$ cat src/rtl/tp_input_monitor.sv
// rtl/tp_input_monitor.sv - testpoint debouncer, rising-edge counters, snapshot shadows; optional injection via TP_INJECT_EN
module tp_input_monitor #(
    parameter int DEB_LEN = 4,
    parameter int CNT_W   = 16
) (
    input  logic             CLK,
    input  logic             RST_B,
    input  logic [3:0]       TP_IN,
    output logic [3:0]       TP_LVL,
    output logic [3:0]       TP_PULSE,
    input  logic             CNT_CLR,
    input  logic             SNAP_REQ,
    output logic             SNAP_ACK,
    input  logic [1:0]       RD_SEL,
    output logic [CNT_W-1:0] RD_DATA,
    input  logic             INJ_ENA,
    output logic             INJ_L1A,
    output logic             INJ_LCT
);

    localparam logic [3:0] DEB_MAX = 4'(DEB_LEN - 1);

    typedef enum logic [1:0] {
        IDLE = 2'd0,
        CAPT = 2'd1,
        ACK  = 2'd2
    } snap_state_e;

    logic [3:0]            sync1_q, sync2_q;
    logic [3:0]            lvl_q, lvl_d;
    logic [3:0]            pulse_q, pulse_d;
    logic [3:0][3:0]       stab_q, stab_d;
    logic [3:0][CNT_W-1:0] cnt_q, cnt_d;
    logic [3:0][CNT_W-1:0] shadow_q, shadow_d;
    snap_state_e           state_q, state_d;

    // A channel only flips after its synchronized value has differed for DEB_LEN cycles in a row.
    always_comb begin
        lvl_d   = lvl_q;
        pulse_d = '0;
        stab_d  = '0;
        for (int i = 0; i < 4; i++) begin
            if (sync2_q[i] != lvl_q[i]) begin
                if (stab_q[i] == DEB_MAX) begin
                    lvl_d[i]   = ~lvl_q[i];
                    pulse_d[i] = ~lvl_q[i];
                end else begin
                    stab_d[i] = stab_q[i] + 4'd1;
                end
            end
        end
    end

    always_comb begin
        cnt_d = cnt_q;
        for (int i = 0; i < 4; i++) begin
            if (CNT_CLR) begin
                cnt_d[i] = '0;
            end else if (pulse_q[i] && (cnt_q[i] != '1)) begin
                cnt_d[i] = cnt_q[i] + CNT_W'(1);
            end
        end
    end

    // Shadows take the live counters as they stand before this cycle's increment or clear.
    always_comb begin
        state_d  = state_q;
        shadow_d = shadow_q;
        case (state_q)
            IDLE: begin
                if (SNAP_REQ) begin
                    state_d = CAPT;
                end
            end
            CAPT: begin
                shadow_d = cnt_q;
                state_d  = ACK;
            end
            ACK: begin
                if (!SNAP_REQ) begin
                    state_d = IDLE;
                end
            end
            default: state_d = IDLE;
        endcase
    end

    always_ff @(posedge CLK or negedge RST_B) begin
        if (!RST_B) begin
            sync1_q  <= '0;
            sync2_q  <= '0;
            lvl_q    <= '0;
            pulse_q  <= '0;
            stab_q   <= '0;
            cnt_q    <= '0;
            shadow_q <= '0;
            state_q  <= IDLE;
        end else begin
            sync1_q  <= TP_IN;
            sync2_q  <= sync1_q;
            lvl_q    <= lvl_d;
            pulse_q  <= pulse_d;
            stab_q   <= stab_d;
            cnt_q    <= cnt_d;
            shadow_q <= shadow_d;
            state_q  <= state_d;
        end
    end

    assign TP_LVL   = lvl_q;
    assign TP_PULSE = pulse_q;
    assign SNAP_ACK = (state_q == ACK);
    assign RD_DATA  = shadow_q[RD_SEL];

`ifdef TP_INJECT_EN
    logic inj_l1a_q, inj_lct_q;

    always_ff @(posedge CLK or negedge RST_B) begin
        if (!RST_B) begin
            inj_l1a_q <= 1'b0;
            inj_lct_q <= 1'b0;
        end else begin
            inj_l1a_q <= pulse_q[0] & INJ_ENA;
            inj_lct_q <= pulse_q[1] & INJ_ENA;
        end
    end

    assign INJ_L1A = inj_l1a_q;
    assign INJ_LCT = inj_lct_q;
`else
    logic unused_inj_ena;

    assign unused_inj_ena = INJ_ENA;
    assign INJ_L1A        = 1'b0;
    assign INJ_LCT        = 1'b0;
`endif

endmodule

$ cat config.mk
export PLATFORM = asap7
export DESIGN_NAME = tp_input_monitor
export DESIGN_NICKNAME = d
export VERILOG_FILES = /design/src/rtl/tp_input_monitor.sv
export SDC_FILE = /design/constraint.sdc
export NUM_CORES = 1
export LEC_CHECK = 0
export ABC_AREA = 1
export BUFFER_PORTS_ARGS = -buffer_cell BUFx2_ASAP7_75t_R
export CAP_MARGIN = 20
export CORE_MARGIN = 2
export CORE_UTILIZATION = 40
export CORNER = TC
export DETAILED_ROUTE_END_ITERATION = 8
export GPL_TIMING_DRIVEN = 0
export HOLD_SLACK_MARGIN = 15.0
export PLACE_DENSITY = 0.54
export SLEW_MARGIN = 25
export SYNTH_ARGS = -nofsm -noshare
export SYNTH_HDL_FRONTEND = slang
export SYNTH_SLANG_ARGS = --single-unit
$ cat constraint.sdc
# times in ps, capacitances in fF
create_clock -name CLK -period 369 [get_ports CLK]
set_input_delay 110.7 -clock CLK [delete_from_list [all_inputs] [get_ports CLK]]
set_output_delay 110.7 -clock CLK [all_outputs]
set_load 1 [all_outputs]
==> flow_metrics.py, run 1 <==
metrics = {
    "worst_hold_path": {
        "holdCritStartpoint": "TP_IN[2]",
        "holdPathEnd": "sync1_q[2]",
        "holdPathStages": 1,
        "hold_path.class": "primary input to flip-flop",
    },
    "global_route": {
        "overflow": 0,
        "grt_pass1_vias": 8159,
        "grt_max_degree": 60,
        "grt_use_total": 0.0713,
        "grt_pass1_wl_um": 4510,
    },
    "timing": {
        "fmax_mhz": 2730,
        "rsz0062_at_grt": "yes",
        "worstMarginPinSlew_ps": 142,
        "hold_viol_final": 0,
        "finalSetupViolCount": 0,
        "post-route-period-util": 0.991,
        "relSlewSlack": 0.555,
        "min_period_ps": 366,
        "setup_tns_ps": 0,
        "finClkSkew_ps": 7.87,
        "slew_viol_final": 0,
    },
    "synth": {
        "yosys_warnings": 1,
        "synth_commonest_cells": "DFFASRHQNx1, AO21x1, NOR2x1",
        "synth_top_area_cell": "DFFASRHQNx1",
        "synthArstFlopShare": 1.00,
        "seq_area_frac_synth": 0.455,
        "syn_inst": 961,
        "synth_top_area_frac": 0.455,
        "avgSynthCellArea_sq_um": 0.141,
        "synth_cell_type_count": 32,
        "netlist_area_sq_um": 135,
        "ys.flop_type": "DFFASRHQNx1",
        "synth_seq_cells": 162,
        "synth.area.top_cells": "DFFASRHQNx1, AO21x1, NOR2x1, NAND2x1, AOI21x1",
        "yosysMostFrequentCell": "DFFASRHQNx1",
    },
    "layout": {
        "final_layout_size_suffix_gt1_frac": 0.180,
        "seq_area_sq_um": 61.4,
        "area_growth_pct": 15.4,
        "fillers": 1741,
        "diodes": 0,
        "multi_input_area_sq_um": 65.5,
        "finalInstanceArea_sq_um": 156,
        "fin_nets": 1195,
        "fin_util": 0.471,
    },
    "drt": {
        "vias": 8932,
        "route.detailed.wl_per_inst_um": 2.22,
        "drc": 0,
        "wl_m2_um": 1250,
        "detail-route-antenna-nets": 0,
        "wl_m3_um": 1420,
        "viasPerCell": 6.72,
        "route.m4.wl_um": 241,
        "drt_pass1_iterations": 4,
        "drt-initial-drc-count": 190,
        "wl_um": 2950,
    },
    "power_and_ir_drop": {
        "swShare": 0.371,
        "power_frac_seq": 0.359,
        "peakVddDrop_mv": 2.76,
        "p_switching_uw": 487,
        "p_per_area_mw_per_mm2": 8410,
        "clkPwrFrac": 0.357,
        "p_int_uw": 824,
        "power.leakage_nw": 105,
        "comb_power_share": 0.284,
    },
    "die": {
        "io_pins": 38,
        "die_w_um": 22.4,
        "die-height_um": 22.4,
        "rows": 67,
        "initial_utilization": 0.408,
        "coreArea_sq_um": 331,
        "fp.dieArea_sq_um": 501,
    },
    "flow_run": {
        "maxCapViolCount": 0,
    },
    "critical_path": {
        "reg2reg_depth": 7,
        "path_class": "primary input to output pin",
        "cp_data_required_time_ps": 258,
        "crit_fanout": 6,
        "r2r_end": "cnt_q[26]",
        "r2r_slack_ps": 58,
        "worst_setup_path_start_kind": "primary input",
        "cp_data_arrival_time_ps": 255,
        "rr_startpoint": "cnt_q[16]",
        "endpoint_kind": "output pin",
    },
    "placement": {
        "finalWeightedCongestion": 0.566,
        "dpl.hpwl_um": 2200,
        "placed_cell_area_sq_um": 149,
        "portBuffers": 32,
    },
    "clock_network": {
        "numCtsBuffers": 17,
        "cts.clk_slew.worst_paths_ps": 16,
        "cts_buffer_depth": 2,
        "root_buffer": "BUFx4",
        "cts_max_level": 4,
        "insertion_delay_ps": 90,
        "cts.sinks": 162,
        "cts_tree": "done",
    },
    "outcome": {
        "outcome": "finished clean",
    },
}
## worst max-delay path: stages
cell     delay (ps)
BUFx4f           18
INVx4            13
BUFx6f           20
AO21x1           21
AO21x2           30
NAND2x1          17
BUFx3            20
## how the worst max path moves through the flow
stage / startpoint / to / slack [ps] / cells after the start
4_1_cts: RD_SEL[1] / RD_DATA[2] / 0.3 / 7
6_report: RD_SEL[0] / RD_DATA[8] / 3 / 7
3_5_place_dp: RD_SEL[1] / RD_DATA[7] / -45 / 7
2_1_floorplan: RD_SEL[1] / RD_DATA[10] / 5 / 6
3_3_place_gp: RST_B / stab_q[10] / -59 / 1
5_1_grt: shadow_q[50] / RD_DATA[2] / -4 / 4
## power groups by stage
stage,Clock [mW],Sequential (mW),Combinational [mW]
3_5_place_dp,0,0.480,0.366
3_3_place_gp,0,0.480,0.362
6_report,0.468,0.471,0.372
5_1_grt,0.491,0.475,0.394
2_1_floorplan,0,0.471,0.291
4_1_cts,0.474,0.472,0.369
## state kept, by name, indices dropped and copies added (netlist names)
register,cells
shadow_q,64
sync2_q,4
sync1_q,4
state_q,2
stab_q,16
TP_LVL,4
TP_PULSE,4
cnt_q,64
## logic make-up (layout without fill, tap and decap cells)
logic type,Yosys count,count (layout),synth area share
other,2,164,0.000648
XOR/XNOR,24,24,0.0285
AND/OR/NAND/NOR,360,360,0.256
AO/OA/AOI/OAI,268,268,0.200
flip-flops,162,162,0.455
buffers and inverters,145,218,0.0599
## stage by stage
step                setup slack (ps)  hold WS (ps)  power (mW)  std cells
detailed placement             -45.0          47.3       0.846       1291
floorplan                       5.24          46.6       0.762       1123
CTS                            0.273          19.8        1.31       1323
global route                   -3.84          15.5        1.36       1330
finish                          3.36          22.1        1.31       1330
global placement               -58.7          46.9       0.842       1289
## cells in the final DEF, fill, tap and decap left out, types with 27 or more instances in the layout
cell / n
OAI21x1: 42
INVx1: 97
AO21x1: 144
BUFx2: 53
NOR2x1: 149
TIEHIx1: 162
NAND2x1: 109
AND2x2: 27
AOI21x1: 55
DFFASRHQNx1: 162
## timing repair
action | in CTS | in global routing
pin swaps | 4 | 11
hold endpoints to repair | 0 | 1
cloned | 0 | 1
resized for setup | 19 | 19
hold buffers | 0 | 1
setup buffers | 1 | 5
setup endpoints to repair | 16 | 17
## per-layer routing
layer | share of wire | up-vias | track usage
M1 | - | 3365 | -
M7 | 0 | - | 0
M2 | 0.43 | 5177 | 0.175
M4 | 0.082 | 33 | 0.0238
M6 | 0 | 2 | 0
M3 | 0.48 | 353 | 0.138
M5 | 0.012 | 2 | 0.0108
## cell type report
cell class,instances,share of cell area
Buffer,41,0.0244
Clock buffer,25,0.0300
Clock inverter,6,0.00318
Inverter,104,0.0305
Multi-Input combinational cell,652,0.420
Sequential cell,162,0.394
Tap cell,134,0.0251
Tie cell,164,0.0460
Timing Repair Buffer,42,0.0266
Power figures use the tool's default switching activity.
==> run 2, diff against run 1 <==
Settings changed: GPL_TIMING_DRIVEN 0 to 1.
==> flow_metrics.py, run 2 (synthesized netlist as in run 1, its figures left out) <==
metrics = {
    "critical_path": {
        "reg2reg_depth": 7,
        "r2r_slack_ps": 53,
        "endpoint_kind": "output pin",
        "rr_startpoint": "cnt_q[17]",
        "cp_data_required_time_ps": 258,
        "worst_setup_path_start_kind": "primary input",
        "path_class": "primary input to output pin",
        "r2r_end": "cnt_q[16]",
        "crit_fanout": 8,
        "cp_data_arrival_time_ps": 254,
        "cp-startpoint": "RD_SEL[1]",
        "worstSetupEndpoint": "RD_DATA[2]",
    },
    "clock_network": {
        "root_buffer": "BUFx4",
        "cts_max_level": 4,
        "cts_tree": "done",
        "insertion_delay_ps": 89,
        "cts.sinks": 162,
        "cts.clk_slew.worst_paths_ps": 17,
        "numCtsBuffers": 17,
        "cts_buffer_depth": 2,
    },
    "timing": {
        "relSlewSlack": 0.333,
        "min_period_ps": 365,
        "hold_viol_final": 0,
        "post-route-period-util": 0.990,
        "fmax_mhz": 2740,
        "slew_viol_final": 0,
        "finalSetupViolCount": 0,
        "setup_ws_ps": 3.82,
        "worstMarginPinSlew_ps": 213,
        "setup_tns_ps": 0,
        "finClkSkew_ps": 7.41,
    },
    "global_route": {
        "overflow": 0,
        "grt_use_total": 0.0647,
        "grt_pass1_vias": 7793,
        "grt_max_degree": 64,
        "grt_pass1_wl_um": 4170,
    },
    "power_and_ir_drop": {
        "clkPwrFrac": 0.359,
        "p_per_area_mw_per_mm2": 8240,
        "peakVddDrop_mv": 3.81,
        "p_int_uw": 787,
        "power_mw": 1.28,
        "power.leakage_nw": 103,
        "swShare": 0.385,
        "comb_power_share": 0.272,
        "p_switching_uw": 493,
        "power_frac_seq": 0.369,
    },
    "die": {
        "initial_utilization": 0.408,
        "die_w_um": 22.4,
        "io_pins": 38,
        "die-height_um": 22.4,
        "rows": 67,
        "coreArea_sq_um": 331,
        "fp.dieArea_sq_um": 501,
    },
    "drt": {
        "detail-route-antenna-nets": 0,
        "drc": 0,
        "wl_um": 2660,
        "viasPerCell": 6.54,
        "route.detailed.wl_per_inst_um": 2.01,
        "wl_m3_um": 1260,
        "vias": 8643,
        "drt-initial-drc-count": 226,
        "wl_m2_um": 1170,
        "drt_pass1_iterations": 4,
        "route.m4.wl_um": 198,
    },
    "flow_run": {
        "maxCapViolCount": 0,
    },
    "layout": {
        "area_growth_pct": 14.9,
        "reg_top3": "cnt_q x64, shadow_q x64, stab_q x16",
        "final_layout_size_suffix_gt1_frac": 0.173,
        "fin_nets": 1186,
        "fin_util": 0.469,
        "diodes": 0,
        "layout_common_cells": "DFFASRHQNx1, TIEHIx1, NOR2x1, AO21x1, NAND2x1",
        "finalNonFillerCells": 1322,
    },
    "placement": {
        "dp_cells": 1278,
        "finalWeightedCongestion": 0.540,
        "portBuffers": 34,
        "dpl.hpwl_um": 1920,
        "pre_cts_ws_ps": -1.35,
    },
    "outcome": {
        "outcome": "finished clean",
    },
    "worst_hold_path": {
        "hold_path.class": "primary input to flip-flop",
    },
}
[run 2: changes by cell type in the layout (fill, tap and decap cells not counted), moves of 4 or more]
cell / previous run / this run
BUFx3: 16 / 29
INVx5: 0 / 5
BUFx2: 53 / 29
INVx4: 6 / 2
[run 2: routing by layer]
layer / GRT usage / part of all wire
M4: 0.0209 / 0.074
M5: 0.0117 / 0.012
M3: 0.123 / 0.47
M7: 0 / 0
M6: 0 / 0
M2: 0.161 / 0.44
[run 2: layout make-up]
| type | instances | area (sq um) |
|---|---|---|
| multi-input combinational | 652 | 65.5 |
| tie | 164 | 7.17 |
| sequential | 162 | 61.4 |
| clock inverter | 12 | 1.57 |
| tap | 134 | 3.91 |
| clock buffer | 20 | 3.95 |
| fill | 1796 | 176 |
| inverter | 104 | 4.74 |
| timing repair buffer | 74 | 6.97 |
[run 2: what timing repair did]
| item | CTS | global route |
|---|---|---|
| endpoints found under the hold margin | 0 | 2 |
| pin swaps | 1 | 6 |
| hold buffers | 0 | 2 |
| setup buffers | 0 | 6 |
| gates resized for setup | 2 | 19 |
| cloned | 1 | 3 |
| setup endpoints to repair | 11 | 16 |
[run 2: worst min path at each step]
stage	from	end	slack [ps]	depth (start not counted)
finish	TP_IN[2]	sync1_q[2]	24	1
floorplan	sync1_q[0]	sync2_q[0]	47	1
CTS	TP_IN[2]	sync1_q[2]	19	1
global route	TP_IN[2]	sync1_q[2]	16	1
detailed placement	sync1_q[3]	sync2_q[3]	47	1
global placement	sync1_q[1]	sync2_q[1]	47	1
[run 2: power groups by stage]
stage | Clock (mW) | Sequential, mW | Combinational [mW]
finish | 0.459 | 0.472 | 0.348
global route | 0.486 | 0.477 | 0.368
global placement | 0 | 0.482 | 0.344
CTS | 0.468 | 0.474 | 0.348
floorplan | 0 | 0.471 | 0.291
detailed placement | 0 | 0.483 | 0.346
[run 2: per-stage QoR]
stage	hold WS, ps	cell area [sq um]
3_3_place_gp	46.6	148
2_1_floorplan	46.6	142
6_report	24.2	155
3_5_place_dp	47.3	148
5_1_grt	15.7	155
4_1_cts	18.7	154
[run 2: worst max-delay path, cell delays in order]
cell and delay [ps]:
BUFx3 17, INVx2 12, BUFx6f 21, AO21x1 22, AO21x1 28, NAND2x1 20, BUFx3 21
==> run 3, diff against run 2 <==
Settings changed: CORE_ASPECT_RATIO set to 0.6.
==> flow_metrics.py, run 3 (synthesized netlist as in run 1, its figures left out) <==
metrics = {
    "outcome": {
        "outcome": "complete, but fails checks",
        "violations": "setup timing",
    },
    "drt": {
        "drt_pass1_iterations": 4,
        "detail-route-antenna-nets": 0,
        "route.detailed.wl_per_inst_um": 2.11,
        "drc": 0,
        "vias": 8762,
        "wl_um": 2720,
        "drt-initial-drc-count": 169,
        "viasPerCell": 6.81,
    },
    "clock_network": {
        "postCtsSetupBuffers": 0,
        "cts.clk_slew.worst_paths_ps": 15,
        "post_cts_resized": 0,
        "cts_max_level": 4,
        "cts_tree": "done",
        "cts.sinks": 162,
        "postCtsHoldBufs": 0,
        "root_buffer": "BUFx8",
        "cts_buffer_depth": 2,
        "numCtsBuffers": 17,
        "insertion_delay_ps": 84,
    },
    "timing": {
        "slew_viol_final": 0,
        "finalSetupViolCount": 1,
        "rsz0062_at_grt": "yes",
        "relSlewSlack": 0.548,
        "post-route-period-util": 1.00,
        "hold_viol_final": 0,
        "setup_tns_ps": -0.990,
        "finClkSkew_ps": 10.7,
        "fmax_mhz": 2700,
        "worstMarginPinSlew_ps": 145,
        "setup_ws_ps": -0.990,
        "min_period_ps": 370,
    },
    "power_and_ir_drop": {
        "p_per_area_mw_per_mm2": 9190,
        "power.leakage_nw": 106,
        "power_mw": 1.43,
        "peakVddDrop_mv": 3.27,
    },
    "layout": {
        "reg_top3": "cnt_q x64, shadow_q x64, stab_q x16",
        "final_layout_size_suffix_gt1_frac": 0.166,
        "fillers": 1754,
        "diodes": 0,
        "fin_nets": 1181,
        "layout_common_cells": "DFFASRHQNx1, TIEHIx1, NOR2x1, AO21x1, NAND2x1",
        "finalInstanceArea_sq_um": 155,
        "area_growth_pct": 15.0,
        "fin_util": 0.468,
    },
    "placement": {
        "pre_cts_ws_ps": 1.90,
        "placed_cell_area_sq_um": 148,
        "portBuffers": 34,
        "dpl.hpwl_um": 2010,
        "finalWeightedCongestion": 0.557,
    },
    "global_route": {
        "grtUsagem3": 0.110,
        "grt_pass1_wl_um": 4220,
        "top_usage_layer": "M2",
        "grt_use_total": 0.0667,
        "grt_pass1_vias": 7547,
        "m4_usage": 0.0166,
        "grt_max_degree": 47,
        "overflow": 0,
        "use_m2": 0.188,
    },
    "critical_path": {
        "r2r_end": "cnt_q[60]",
        "rr_startpoint": "cnt_q[49]",
        "r2r_slack_ps": 58,
        "critical-path-slowest-cell": "AO21x1",
        "cp_data_arrival_time_ps": 259,
        "path_class": "primary input to output pin",
        "reg2reg_depth": 7,
        "crit_path_max_incr_delay_ps": 28,
        "crit_chain": "BUFx2 -> INVx1 -> BUFx6f -> AO21x1 -> AO21x1 -> NAND2x1 -> BUFx2",
        "cp-startpoint": "RD_SEL[0]",
        "worst_setup_path_start_kind": "primary input",
        "crit_fanout": 22,
        "cp_data_required_time_ps": 258,
        "endpoint_kind": "output pin",
        "worstSetupEndpoint": "RD_DATA[6]",
    },
    "die": {
        "fp.dieArea_sq_um": 505,
        "initial_utilization": 0.407,
        "coreArea_sq_um": 332,
        "die-height_um": 18.2,
        "io_pins": 38,
        "rows": 52,
        "die_w_um": 27.7,
    },
    "worst_hold_path": {
        "holdPathStages": 1,
        "hold_path.class": "primary input to flip-flop",
        "holdCritStartpoint": "TP_IN[0]",
    },
    "flow_run": {
        "maxCapViolCount": 0,
    },
}
## run 3: changes by cell type in the layout (fill, tap and decap cells not counted), sizes merged
| cell | change |
|---|---|
| INV | -5 |
| BUF | +2 |
| CKINVDC | -2 |
## run 3: area by class of cell
cell class	instances	area, sq um	area share
clock buffer	27	6.60	0.0425
clock inverter	5	0.496	0.00319
inverter	104	4.68	0.0301
multi-input combinational	652	65.5	0.422
sequential	162	61.4	0.396
tap	104	3.03	0.0195
tie	164	7.17	0.0462
timing repair buffer	69	6.39	0.0411
## run 3: how the worst min path moves through the flow
stage	endpoint	slack [ps]
final	sync1_q[0]	28
after global routing	sync1_q[0]	23
after CTS	sync1_q[0]	27
after detailed placement	sync2_q[0]	47
after global placement	sync2_q[0]	47
after floorplan	sync2_q[0]	47
## run 3: where the power goes
part	internal, mW	switching (mW)
Clock	0.376	0.224
Combinational	0.136	0.215
Sequential	0.416	0.0600
Total	0.927	0.499
## run 3: critical path, delay by kind of cell
| kind | cells | cell delay [ps] |
|---|---|---|
| and+or+nand+nor | 1 | 13 |
| buffers and inverters | 4 | 72 |
| AOI/OAI and AO/OA | 2 | 56 |
## run 3: routing by layer
| layer | vias to the layer above | wire length, um |
|---|---|---|
| M7 | - | 0 |
| M6 | 0 | 0 |
| M5 | 0 | 57 |
| M4 | 59 | 153 |
| M3 | 316 | 1140 |
| M2 | 5049 | 1370 |
| M1 | 3338 | - |
## run 3: stage by stage
| stage | hold slack, ps | instances |
|---|---|---|
| after CTS | 26.9 | 1287 |
| after detailed placement | 47.3 | 1255 |
| after global placement | 46.8 | 1255 |
| final | 27.8 | 1287 |
| after global routing | 23.2 | 1287 |
| after floorplan | 46.6 | 1123 |
